$ cat src/rtl/lfsr_pkg.sv
// lfsr_pkg: shared definitions for the LFSR random-word arbiter.
//   state_e      : arbiter FSM states (IDLE, SHIFT, DONE)
//   TAP0..TAP3   : fixed feedback tap indices of the XNOR LFSR
//   DEFAULT_SEED : LFSR state after reset / lockup recovery
package lfsr_pkg;

    typedef enum logic [1:0] {
        IDLE  = 2'd0,
        SHIFT = 2'd1,
        DONE  = 2'd2
    } state_e;

    localparam int TAP0 = 7;
    localparam int TAP1 = 5;
    localparam int TAP2 = 4;
    localparam int TAP3 = 3;

    localparam logic [7:0] DEFAULT_SEED = 8'h5A;

endpackage

$ cat src/rtl/lfsr_core.sv
// lfsr_core: Fibonacci XNOR shift register, q <= {q[WIDTH-2:0], fb}.
//   clk      in  : clock, rising edge
//   reset    in  : synchronous active-high, loads SEED
//   step     in  : advance one position
//   load     in  : load load_val (wins over step)
//   load_val in  : replacement state
//   q        out : current state
//   fb       out : feedback bit that the next step shifts in
// Taps are fixed bit indices, so WIDTH must be at least 8.
module lfsr_core
    import lfsr_pkg::*;
#(
    parameter int               WIDTH = 8,
    parameter logic [WIDTH-1:0] SEED  = WIDTH'(DEFAULT_SEED)
) (
    input  logic             clk,
    input  logic             reset,
    input  logic             step,
    input  logic             load,
    input  logic [WIDTH-1:0] load_val,
    output logic [WIDTH-1:0] q,
    output logic             fb
);

    logic [WIDTH-1:0] reg_q, reg_d;

    // XNOR feedback: all-ones maps to itself.
    assign fb = ~(reg_q[TAP0] ^ reg_q[TAP1] ^ reg_q[TAP2] ^ reg_q[TAP3]);
    assign q  = reg_q;

    always_comb begin
        reg_d = reg_q;
        if (load) begin
            reg_d = load_val;
        end else if (step) begin
            reg_d = {reg_q[WIDTH-2:0], fb};
        end
    end

    always_ff @(posedge clk) begin
        if (reset) begin
            reg_q <= SEED;
        end else begin
            reg_q <= reg_d;
        end
    end

endmodule

$ cat src/rtl/lfsr_arb.sv
// lfsr_arb: two-requester arbiter that hands out NBITS-bit random words.
// A granted requester holds gnt for NBITS SHIFT cycles while the LFSR steps
// and each feedback bit enters the accumulator; the word is then presented
// with a one-cycle rnd_valid pulse in DONE.
//   clk        in  : clock, rising edge
//   reset      in  : synchronous active-high
//   req[1:0]   in  : level requests
//   seed_load  in  : load seed_val into the LFSR (honoured in IDLE only)
//   seed_val   in  : replacement LFSR state
//   gnt[1:0]   out : registered one-hot grant
//   rnd_valid  out : one-cycle pulse, rnd_data/rnd_id valid
//   rnd_data   out : delivered word, held until next rnd_valid
//   rnd_id     out : owner of rnd_data
//   busy       out : FSM not in IDLE
//   lfsr_q     out : LFSR state (debug)
// Optional feature: define LFSR_ARB_LOCKUP_GUARD_EN to reload SEED whenever
// the LFSR holds all-ones (that cycle does not count as a shift step).
module lfsr_arb
    import lfsr_pkg::*;
#(
    parameter int               WIDTH = 8,
    parameter int               NBITS = 4,
    parameter logic [WIDTH-1:0] SEED  = WIDTH'(DEFAULT_SEED)
) (
    input  logic             clk,
    input  logic             reset,
    input  logic [1:0]       req,
    input  logic             seed_load,
    input  logic [WIDTH-1:0] seed_val,
    output logic [1:0]       gnt,
    output logic             rnd_valid,
    output logic [NBITS-1:0] rnd_data,
    output logic             rnd_id,
    output logic             busy,
    output logic [WIDTH-1:0] lfsr_q
);

    localparam int CW = (NBITS > 1) ? $clog2(NBITS) : 1;

    state_e           state_q, state_d;
    logic [CW-1:0]    cnt_q, cnt_d;
    logic [NBITS-1:0] acc_q, acc_d;
    logic             ptr_q, ptr_d;
    logic             id_q, id_d;
    logic [1:0]       gnt_q, gnt_d;
    logic             rnd_valid_q, rnd_valid_d;
    logic [NBITS-1:0] rnd_data_q, rnd_data_d;
    logic             rnd_id_q, rnd_id_d;

    logic             lfsr_step, lfsr_load, lfsr_fb, lockup, winner;
    logic [WIDTH-1:0] lfsr_load_val;

    lfsr_core #(
        .WIDTH (WIDTH),
        .SEED  (SEED)
    ) u_core (
        .clk      (clk),
        .reset    (reset),
        .step     (lfsr_step),
        .load     (lfsr_load),
        .load_val (lfsr_load_val),
        .q        (lfsr_q),
        .fb       (lfsr_fb)
    );

`ifdef LFSR_ARB_LOCKUP_GUARD_EN
    assign lockup = &lfsr_q;
`else
    assign lockup = 1'b0;
`endif

    // Both requesting: pointer decides; otherwise the lone requester wins.
    assign winner = (req == 2'b11) ? ptr_q : req[1];

    always_comb begin
        state_d       = state_q;
        cnt_d         = cnt_q;
        acc_d         = acc_q;
        ptr_d         = ptr_q;
        id_d          = id_q;
        gnt_d         = gnt_q;
        rnd_valid_d   = 1'b0;
        rnd_data_d    = rnd_data_q;
        rnd_id_d      = rnd_id_q;
        lfsr_step     = 1'b0;
        lfsr_load     = 1'b0;
        lfsr_load_val = seed_val;

        case (state_q)
            IDLE: begin
                // Seed load defers any pending request by one cycle.
                if (seed_load) begin
                    lfsr_load = 1'b1;
                end else if (|req) begin
                    id_d    = winner;
                    gnt_d   = winner ? 2'b10 : 2'b01;
                    cnt_d   = '0;
                    acc_d   = '0;
                    state_d = SHIFT;
                end
            end
            SHIFT: begin
                if (!lockup) begin
                    lfsr_step = 1'b1;
                    acc_d     = (acc_q << 1) | NBITS'(lfsr_fb);
                    cnt_d     = cnt_q + CW'(1);
                    if (cnt_q == CW'(NBITS - 1)) begin
                        state_d     = DONE;
                        gnt_d       = 2'b00;
                        rnd_valid_d = 1'b1;
                        rnd_data_d  = acc_d;
                        rnd_id_d    = id_q;
                    end
                end
            end
            DONE: begin
                ptr_d   = ~ptr_q;
                state_d = IDLE;
            end
            default: state_d = IDLE;
        endcase

        // Lockup recovery replaces a step; an explicit seed load still wins.
        if (lockup && !lfsr_load) begin
            lfsr_load     = 1'b1;
            lfsr_load_val = SEED;
            lfsr_step     = 1'b0;
        end
    end

    always_ff @(posedge clk) begin
        if (reset) begin
            state_q     <= IDLE;
            cnt_q       <= '0;
            acc_q       <= '0;
            ptr_q       <= 1'b0;
            id_q        <= 1'b0;
            gnt_q       <= 2'b00;
            rnd_valid_q <= 1'b0;
            rnd_data_q  <= '0;
            rnd_id_q    <= 1'b0;
        end else begin
            state_q     <= state_d;
            cnt_q       <= cnt_d;
            acc_q       <= acc_d;
            ptr_q       <= ptr_d;
            id_q        <= id_d;
            gnt_q       <= gnt_d;
            rnd_valid_q <= rnd_valid_d;
            rnd_data_q  <= rnd_data_d;
            rnd_id_q    <= rnd_id_d;
        end
    end

    assign gnt       = gnt_q;
    assign rnd_valid = rnd_valid_q;
    assign rnd_data  = rnd_data_q;
    assign rnd_id    = rnd_id_q;
    assign busy      = (state_q != IDLE);

endmodule

$ cat config.mk
export PLATFORM = ihp-sg13g2
export DESIGN_NAME = lfsr_arb
export DESIGN_NICKNAME = d
export VERILOG_FILES = /design/src/rtl/lfsr_pkg.sv /design/src/rtl/lfsr_core.sv /design/src/rtl/lfsr_arb.sv
export SDC_FILE = /design/constraint.sdc
export NUM_CORES = 1
export LEC_CHECK = 0
export BUFFER_PORTS_ARGS = -buffer_cell sg13g2_buf_2
export CORE_MARGIN = 25
export CORE_UTILIZATION = 30
export DETAILED_ROUTE_END_ITERATION = 6
export PLACE_DENSITY = 0.55
export SYNTH_ARGS = -nofsm -noshare
export SYNTH_HDL_FRONTEND = slang
export SYNTH_SLANG_ARGS = --single-unit
$ cat constraint.sdc
create_clock -name clk -period 1 [get_ports clk]
set_clock_uncertainty 0.2 [all_clocks]
set_input_delay 0.2 -clock clk [delete_from_list [all_inputs] [get_ports clk]]
set_output_delay 0.2 -clock clk [all_outputs]
set_load 0.005 [all_outputs]
==> reports/results.env, run 1 <==
DETAIL_ROUTE.ITER0.VIOLATIONS=33
SLOWEST_DELAY_NS=0.22
NETLIST_TOP_CELLS_AREA='sg13g2_dfrbpq_1 54%, sg13g2_o21ai_1 7.2%, sg13g2_a21oi_1 5.6%'
POSTSYNTHREGISTERBITS=25
NUMBER_OF_MAX_FANOUT_VIOLATIONS_IN_THE_FINAL_REPORT=0
GRT_MAX_DEGREE=9
MULTI_INPUT_COMBINATIONAL_CELL_AREA_UM2=978.0
FINISH.NET_COUNT=232
GRT_FIRST_PASS_WIRELENGTH_MM=7.538
TIMING.MAX_CAP.VIOLATIONS=0
CP.BUFFERS_INVERTERS=0
GP_ROUTABILITY_CONGESTION=0.4912
CP_SLOWEST_CELL='sg13g2_dfrbpq_2'
FINALHOLDWORSTSLACK_NS=0.02908
POWER.STATIC_LEAKAGE_nW=268.9
TRITONCTS_CLOCK_TREE='done'
ROUTED-VIA-COUNT=1131
TIMING.HOLD.WORST.CLASS='primary input to flop'
SEQ_AREA_FRAC_SYNTH=0.5379
CRIT_PATH_LEADING_DELAY_FAMILY='simple AND/OR/NAND/NOR gates'
TOTAL_POWER_mW=2.073
POST-DP-HPWL_MM=3.861
SYNTH_TOP_AREA_FRAC=0.5379
SYNTH_AREA_LEADER_CELL='sg13g2_dfrbpq_1'
DIE-HEIGHT_UM=137.1
INSERTEDDIODECOUNT=0
UNREPAIRED_SETUP_ENDPOINTS_AFTER_GLOBAL_ROUTING='yes'
ANTENNA_VIOLATIONS_BEFORE_REPAIR=0
CHIPWIDTH_UM=137.1
START_KIND='flop'
SYN_INST=134
TIMING_HOLD_VIOLATIONS_FINAL=0
CATEGORY_OF_THE_CRITICAL_SETUP_TIMING_PATH='flop to flop'
PORTBUFFERS=29
METAL4_WL_UM=93
POST-ROUTE-DRC-COUNT=0
FINAL_CORE_UTILIZATION=0.4268
TIMING.FINAL.MAX_SLEW_VIOLATIONS=0
DRT-VIAS-PER-INSTANCE=5.141
TIMING.FINAL.SETUP_VIOLATIONS=11
WORST-ENDPOINT-ARRIVAL_NS=0.91
CTS-BUFFERS-INSERTED=5
DIE_AREA_MM2=0.01880
WORSTPATHMAXFANOUT=7
MAX-SLEW-MARGIN-REL=0.9414
FLOORPLAN.INITIALDENSITY=0.3169
H-TREE-DEPTH=2
DRT-TOTAL-WL_MM=4.761
POSTSYNTHAREAPERCELL_UM2=16.99
FINAL.PERIOD_UTILIZATION=1.037
CTSROOTBUFFERMASTER='sg13g2_buf_4'
IO-PIN-COUNT=30
AVGROUTEDWIREPERCELL_UM=21.64
FLOORPLAN.CORE_AREA_MM2=0.007185
DRTPASS1ITERATIONS=4
CLK-INSERTION-DELAY-LATE_NS=0.19
FAILED_CHECKS='negative setup slack'
DRIVE_GT1_FRAC=0.2955
OUTCOME='finished with violations'
YOSYSUNIQUECELLTYPES=26
SYNTH.CELL_AREA_MM2=0.002277
PLACEDINSTANCEAREA_MM2=0.002878
SEQ_AREA_MM2=0.001234
IRDROPWORSTVDD_V=0.003253
FLOORPLAN.ROWS=22
AREA_GROWTH_PCT=34.66
WORSTMARGINPINSLEW_NS=0.1469
MIN_TCLK_POST_ROUTE_NS=1.037
KIND_OF_END_POINT_OF_THE_CRITICAL_PATH='flop'
TAPCELL.INSERTED=0
ANT_NETS=0
SYNTHESIS.YOSYS.WARNINGS=1
METAL3ROUTEDLENGTH_MM=2.171
WIRELENGTH_METAL2_MM=2.496
GRT_USE_TOTAL=0.03453
FINAL.FILL_COUNT=461
FINAL_CELL_AREA_MM2=0.003066
CTS.REPORTEDPATHS.CLKPINSLEW_NS=0.05
SETUP_WS_NS=-0.03683
POWER-PER-CELL-AREA_mW_PER_MM2=675.9
COUNT_OF_HOLD_BUFFERS_INSERTED_BY_POST_CTS_REPAIR=0
GRT_PASS1_VIAS=1213
CTS_SINKS=25
FIN_TNS_SETUP_NS=-0.1953
GRT-OVFL-TOTAL=0
FMAX_GHz=0.9645
WORSTPATHCELLLIST='nor2b_2, and3_2, nand2_1, a21oi_2'
CRITPATHREQUIREDTIME_NS=0.87
CTS_BUFFER_DEPTH=2
[layer usage]
layer	vias to the layer above	global-route usage	share of wire
Metal1	629	-	-
Metal2	480	0.08239	0.52
Metal3	22	0.05772	0.46
Metal4	0	0.0007082	0.020
Metal5	-	0	0
[logic make-up (layout without fill, tap and decap cells)]
kind of cell    Yosys count  count (layout)  share of synthesized area
flops                    25              25                     0.5379
other cells               1              25                   0.003188
xor+xnor                  4               4                    0.02550
simple gates             49              49                     0.1992
mux                       1               1                   0.007969
buf+inv                  13              75                    0.04941
compound gates           41              41                     0.1768
[where the power goes]
part	internal, mW	switching, mW
sequential	1.40	0.0271
combinational	0.114	0.119
clock	0.194	0.218
total	1.71	0.364
[per-stage QoR]
| stage | cells | setup WS (ns) |
|---|---|---|
| 3_5_place_dp | 207 | -0.06762 |
| 4_1_cts | 219 | -0.03196 |
| 5_1_grt | 220 | -0.1014 |
| 6_report | 220 | -0.03683 |
| 3_3_place_gp | 207 | -0.03149 |
| 2_1_floorplan | 158 | -0.02345 |
[cells in the final DEF, fill, tap and decap left out, drive strengths merged, types with 2 or more instances in the layout]
cell	instances
nor2b	5
nand2	13
xnor2	4
nor2	5
o21ai	18
nand2b	12
tiehi	25
a21oi	14
nand3b	4
dfrbpq	25
nand3	2
a221oi	4
or2	3
inv	8
a22oi	5
buf	67
[what timing repair did]
item                                   in CTS  in global routing
setup buffers                               4                  2
gates cloned                                0                  0
pin swaps                                  10                 10
endpoints found under the hold margin       0                  0
setup endpoints to repair                  23                 27
gates resized for setup                    14                  7
[worst min-delay path, stage by stage]
cell and delay (ns):
sg13g2_buf_2 0.06, sg13g2_a22oi_1 0.07, sg13g2_o21ai_1 0.06
[synthesized netlist by cell type (all sizes together)]
cell / n
nand2: 13
nand3b: 4
buf: 8
tiehi: 1
a221oi: 4
nor2: 5
nor3: 1
a21oi: 14
nand2b: 12
mux2: 1
a22oi: 5
and3: 1
inv: 5
nand4: 1
xnor2: 4
or3: 1
and2: 1
o21ai: 18
nand3: 2
nor2b: 5
or2: 3
dfrbpq: 25
[area by class of cell]
type                    count  share of cell area
clock buffers               5             0.02367
multi-input cells          95              0.3189
tie cells                  25             0.05917
repair buffers             62              0.1817
clock inverters             3            0.005325
flip-flops and latches     25              0.4024
inverters                   5            0.008876
[flip-flops by register name (all words and copies together) (netlist names)]
name	count
rnd_id	1
state_q	2
acc_q	3
u_core.q	8
ptr_q	1
rnd_valid	1
gnt	2
cnt_q	2
rnd_data	4
id_q	1
[final timing paths]
path                       startpoint                       end  slack [ns]  depth (start not counted)
max           state_q[0]$_SDFFE_PP0P_  rnd_data[1]$_SDFFE_PP0P_       -0.04                          4
min                       seed_val[4]  u_core.q[4]$_SDFFE_PP1P_        0.03                          3
max reg2reg   state_q[0]$_SDFFE_PP0P_  rnd_data[1]$_SDFFE_PP0P_       -0.04                          4
min reg2reg  rnd_data[0]$_SDFFE_PP0P_  rnd_data[0]$_SDFFE_PP0P_        0.10                          2
(Power assumes the default switching activity.)
==> inputs of run 2 (changes only) <==
--- a/config.mk
+++ b/config.mk
@@ -8,6 +8,7 @@
 export BUFFER_PORTS_ARGS = -buffer_cell sg13g2_buf_2
 export CORE_MARGIN = 25
 export CORE_UTILIZATION = 30
+export CTS_BUF_LIST = sg13g2_buf_2
 export DETAILED_ROUTE_END_ITERATION = 6
 export PLACE_DENSITY = 0.55
 export SYNTH_ARGS = -nofsm -noshare
==> run 2 against run 1 <==
Wire length increased by 2.8%. Sequential power about the same. Register-to-register slack is essentially flat. Critical path depth fell by 2. Worst setup slack got worse by 0.0075 ns. The run still ends with negative setup slack unresolved. Maximum frequency fell by 0.72%. Clock-buffer cell count stayed put. Largest cell class unchanged. Clock power fell by 23%.
==> reports/results.env, run 2 (synthesized netlist as in run 1, its figures left out) <==
WORSTPATHMAXFANOUT=6  # -1
TRITONCTS_CLOCK_TREE='done'
FINISH.NET_COUNT=241  # +3.9%
KIND_OF_END_POINT_OF_THE_CRITICAL_PATH='output port'
CRITPATHREQUIREDTIME_NS=0.60  # -0.27 ns
H-TREE-DEPTH=2  # unchanged
TIMING.FINAL.SETUP_VIOLATIONS=19  # +8
IRDROPWORSTVDD_V=0.005300  # +63%
LAYOUT.CELLS.MOST_COMMON_LIST='39 x sg13g2_buf_2, 27 x sg13g2_buf_1, 25 x sg13g2_tiehi, 18 x sg13g2_o21ai_1, 18 x sg13g2_dfrbpq_1'
CP.BUFFERS_INVERTERS=1  # +1
CTS_SINKS=25  # unchanged
CTS-BUFFERS-INSERTED=5  # unchanged
POWER.STATIC_LEAKAGE_nW=261.5  # -2.7%
CLK-INSERTION-DELAY-LATE_NS=0.20  # about the same
DRIVE_GT1_FRAC=0.3275  # +0.03206
MAX-SLEW-MARGIN-REL=0.9387  # -0.002727
TIMING.MAX_CAP.VIOLATIONS=0  # unchanged
FLOORPLAN.ROWS=22  # unchanged
CTS_BUFFER_DEPTH=2  # unchanged
FINAL-INSTANCE-COUNT-EXCL-FILL=229  # +4.1%
CATEGORY_OF_THE_CRITICAL_SETUP_TIMING_PATH='flop to output port'
FMAX_GHz=0.9576  # -0.72%
POWER-PER-CELL-AREA_mW_PER_MM2=626.0  # -7.4%
WORST-ENDPOINT-ARRIVAL_NS=0.64  # -0.27 ns
SETUP_WS_NS=-0.04431  # -0.007476 ns
CTSROOTBUFFERMASTER='sg13g2_buf_2'
GRT_MAX_DEGREE=9  # unchanged
OUTCOME='finished with violations'
DETAIL_ROUTE.ITER0.VIOLATIONS=45  # +36%
UNREPAIRED_SETUP_ENDPOINTS_AFTER_GLOBAL_ROUTING='yes'
INSERTEDDIODECOUNT=0  # unchanged
CP_SLOWEST_CELL='sg13g2_dfrbpq_2'
GRT_PASS1_VIAS=1215  # +0.16%
TIMING.FINAL.MAX_SLEW_VIOLATIONS=0  # unchanged
GRT_USE_TOTAL=0.03510  # +0.0005695
SLOWEST_DELAY_NS=0.23  # about the same
TIMING.HOLD.WORST.CLASS='primary input to flop'
IO-PIN-COUNT=30  # unchanged
DRT-VIAS-PER-INSTANCE=4.987  # -3.0%
PORTBUFFERS=29  # unchanged
DIE-HEIGHT_UM=137.1  # unchanged
FLOORPLAN.CORE_AREA_MM2=0.007185  # unchanged
TIMING_HOLD_VIOLATIONS_FINAL=0  # unchanged
LARGEST_REG_FLOPS=8  # unchanged
WORSTPATHCELLLIST='or2_1, buf_2'
GRT_FIRST_PASS_WIRELENGTH_MM=7.581  # +0.57%
GRT-OVFL-TOTAL=0  # unchanged
DIE_AREA_MM2=0.01880  # unchanged
MAX_FLOP_REGISTER='u_core.q'
TOTAL_POWER_mW=2.015  # -2.8%
CTS.REPORTEDPATHS.CLKPINSLEW_NS=0.08  # +0.03 ns
START_KIND='flop'
ANTENNA_VIOLATIONS_BEFORE_REPAIR=0  # unchanged
CRIT_PATH_LEADING_DELAY_FAMILY='flip-flops'
FIN_TNS_SETUP_NS=-0.4688  # -0.2735 ns
FINAL.PERIOD_UTILIZATION=1.044  # +0.007476
MIN_TCLK_POST_ROUTE_NS=1.044  # +0.007476 ns
GP_ROUTABILITY_CONGESTION=0.4912  # unchanged
MOSTFREQUENTLAYOUTCELL='sg13g2_buf_2'
ANT_NETS=0  # unchanged
AVGROUTEDWIREPERCELL_UM=21.37  # -1.3%
FAILED_CHECKS='negative setup slack'
FLOORPLAN.INITIALDENSITY=0.3169  # unchanged
AREA_GROWTH_PCT=41.35
ROUTED-VIA-COUNT=1142  # +0.97%
DRT-TOTAL-WL_MM=4.893  # +2.8%
NUMBER_OF_MAX_FANOUT_VIOLATIONS_IN_THE_FINAL_REPORT=0  # unchanged
CHIPWIDTH_UM=137.1  # unchanged
POST-ROUTE-DRC-COUNT=0  # unchanged
DPL.CELL_COUNT=207  # unchanged
WORSTMARGINPINSLEW_NS=0.1537  # +0.006837 ns
DRTPASS1ITERATIONS=4  # unchanged
POST-DP-HPWL_MM=3.861  # unchanged
TAPCELL.INSERTED=0  # unchanged
==> run 2: worst paths after layout <==
path                                               start                       end  slack, ns  depth (start not counted)
worst max register to register   state_q[0]$_SDFFE_PP0P_       gnt[0]$_SDFFE_PP0P_      -0.04                          5
worst min-delay path                         seed_val[3]  u_core.q[3]$_SDFFE_PP1P_       0.03                          3
worst max-delay path             state_q[0]$_SDFFE_PP0P_                      busy      -0.04                          2
worst min register to register  rnd_data[0]$_SDFFE_PP0P_  rnd_data[0]$_SDFFE_PP0P_       0.10                          2
==> run 2: per-stage QoR <==
step	util	instance area [µm²]	hold slack, ns	setup WS, ns
6_report	0.4480	3219	0.02748	-0.04431
5_1_grt	0.4480	3219	0.002087	-0.1217
4_1_cts	0.4328	3110	0.002969	-0.05804
3_5_place_dp	0.4005	2878	0.08606	-0.06762
3_3_place_gp	0.4005	2878	0.08397	-0.03149
2_1_floorplan	-	2451	0.07095	-0.02345
==> run 2: tightest hold or removal path: cells and delay by family <==
family,cells,cell delay [ns]
AO/OA/AOI/OAI,2,0.14
buffers and inverters,1,0.06
==> run 2: power breakdown <==
part | internal, mW | switching [mW] | total [mW]
Sequential | 1.39 | 0.0286 | 1.42
Clock | 0.110 | 0.209 | 0.319
Combinational | 0.146 | 0.128 | 0.274
Total | 1.65 | 0.366 | 2.01
==> run 2: area by class of cell <==
type / instances / area (µm²)
fill: 456 / 3966
sequential: 25 / 1237
multi-input combinational: 95 / 990.7
timing repair buffer: 71 / 714.9
tie: 25 / 181.4
clock buffer: 5 / 45.36
inverter: 5 / 32.66
clock inverter: 3 / 16.33
==> run 2: what timing repair did <==
item	CTS	global route
endpoints found under the hold margin	1	0
setup buffers	11	4
pin swaps	14	11
resized for setup	24	15
setup endpoints to repair	24	31
hold buffers	1	0
==> run 2: layer usage <==
metal / track usage / wire, µm / vias up
Metal5: 0 / 0 / -
Metal4: 0 / 140 / 0
Metal3: 0.05827 / 2187 / 21
Metal2: 0.08499 / 2565 / 474
Metal1: - / - / 647
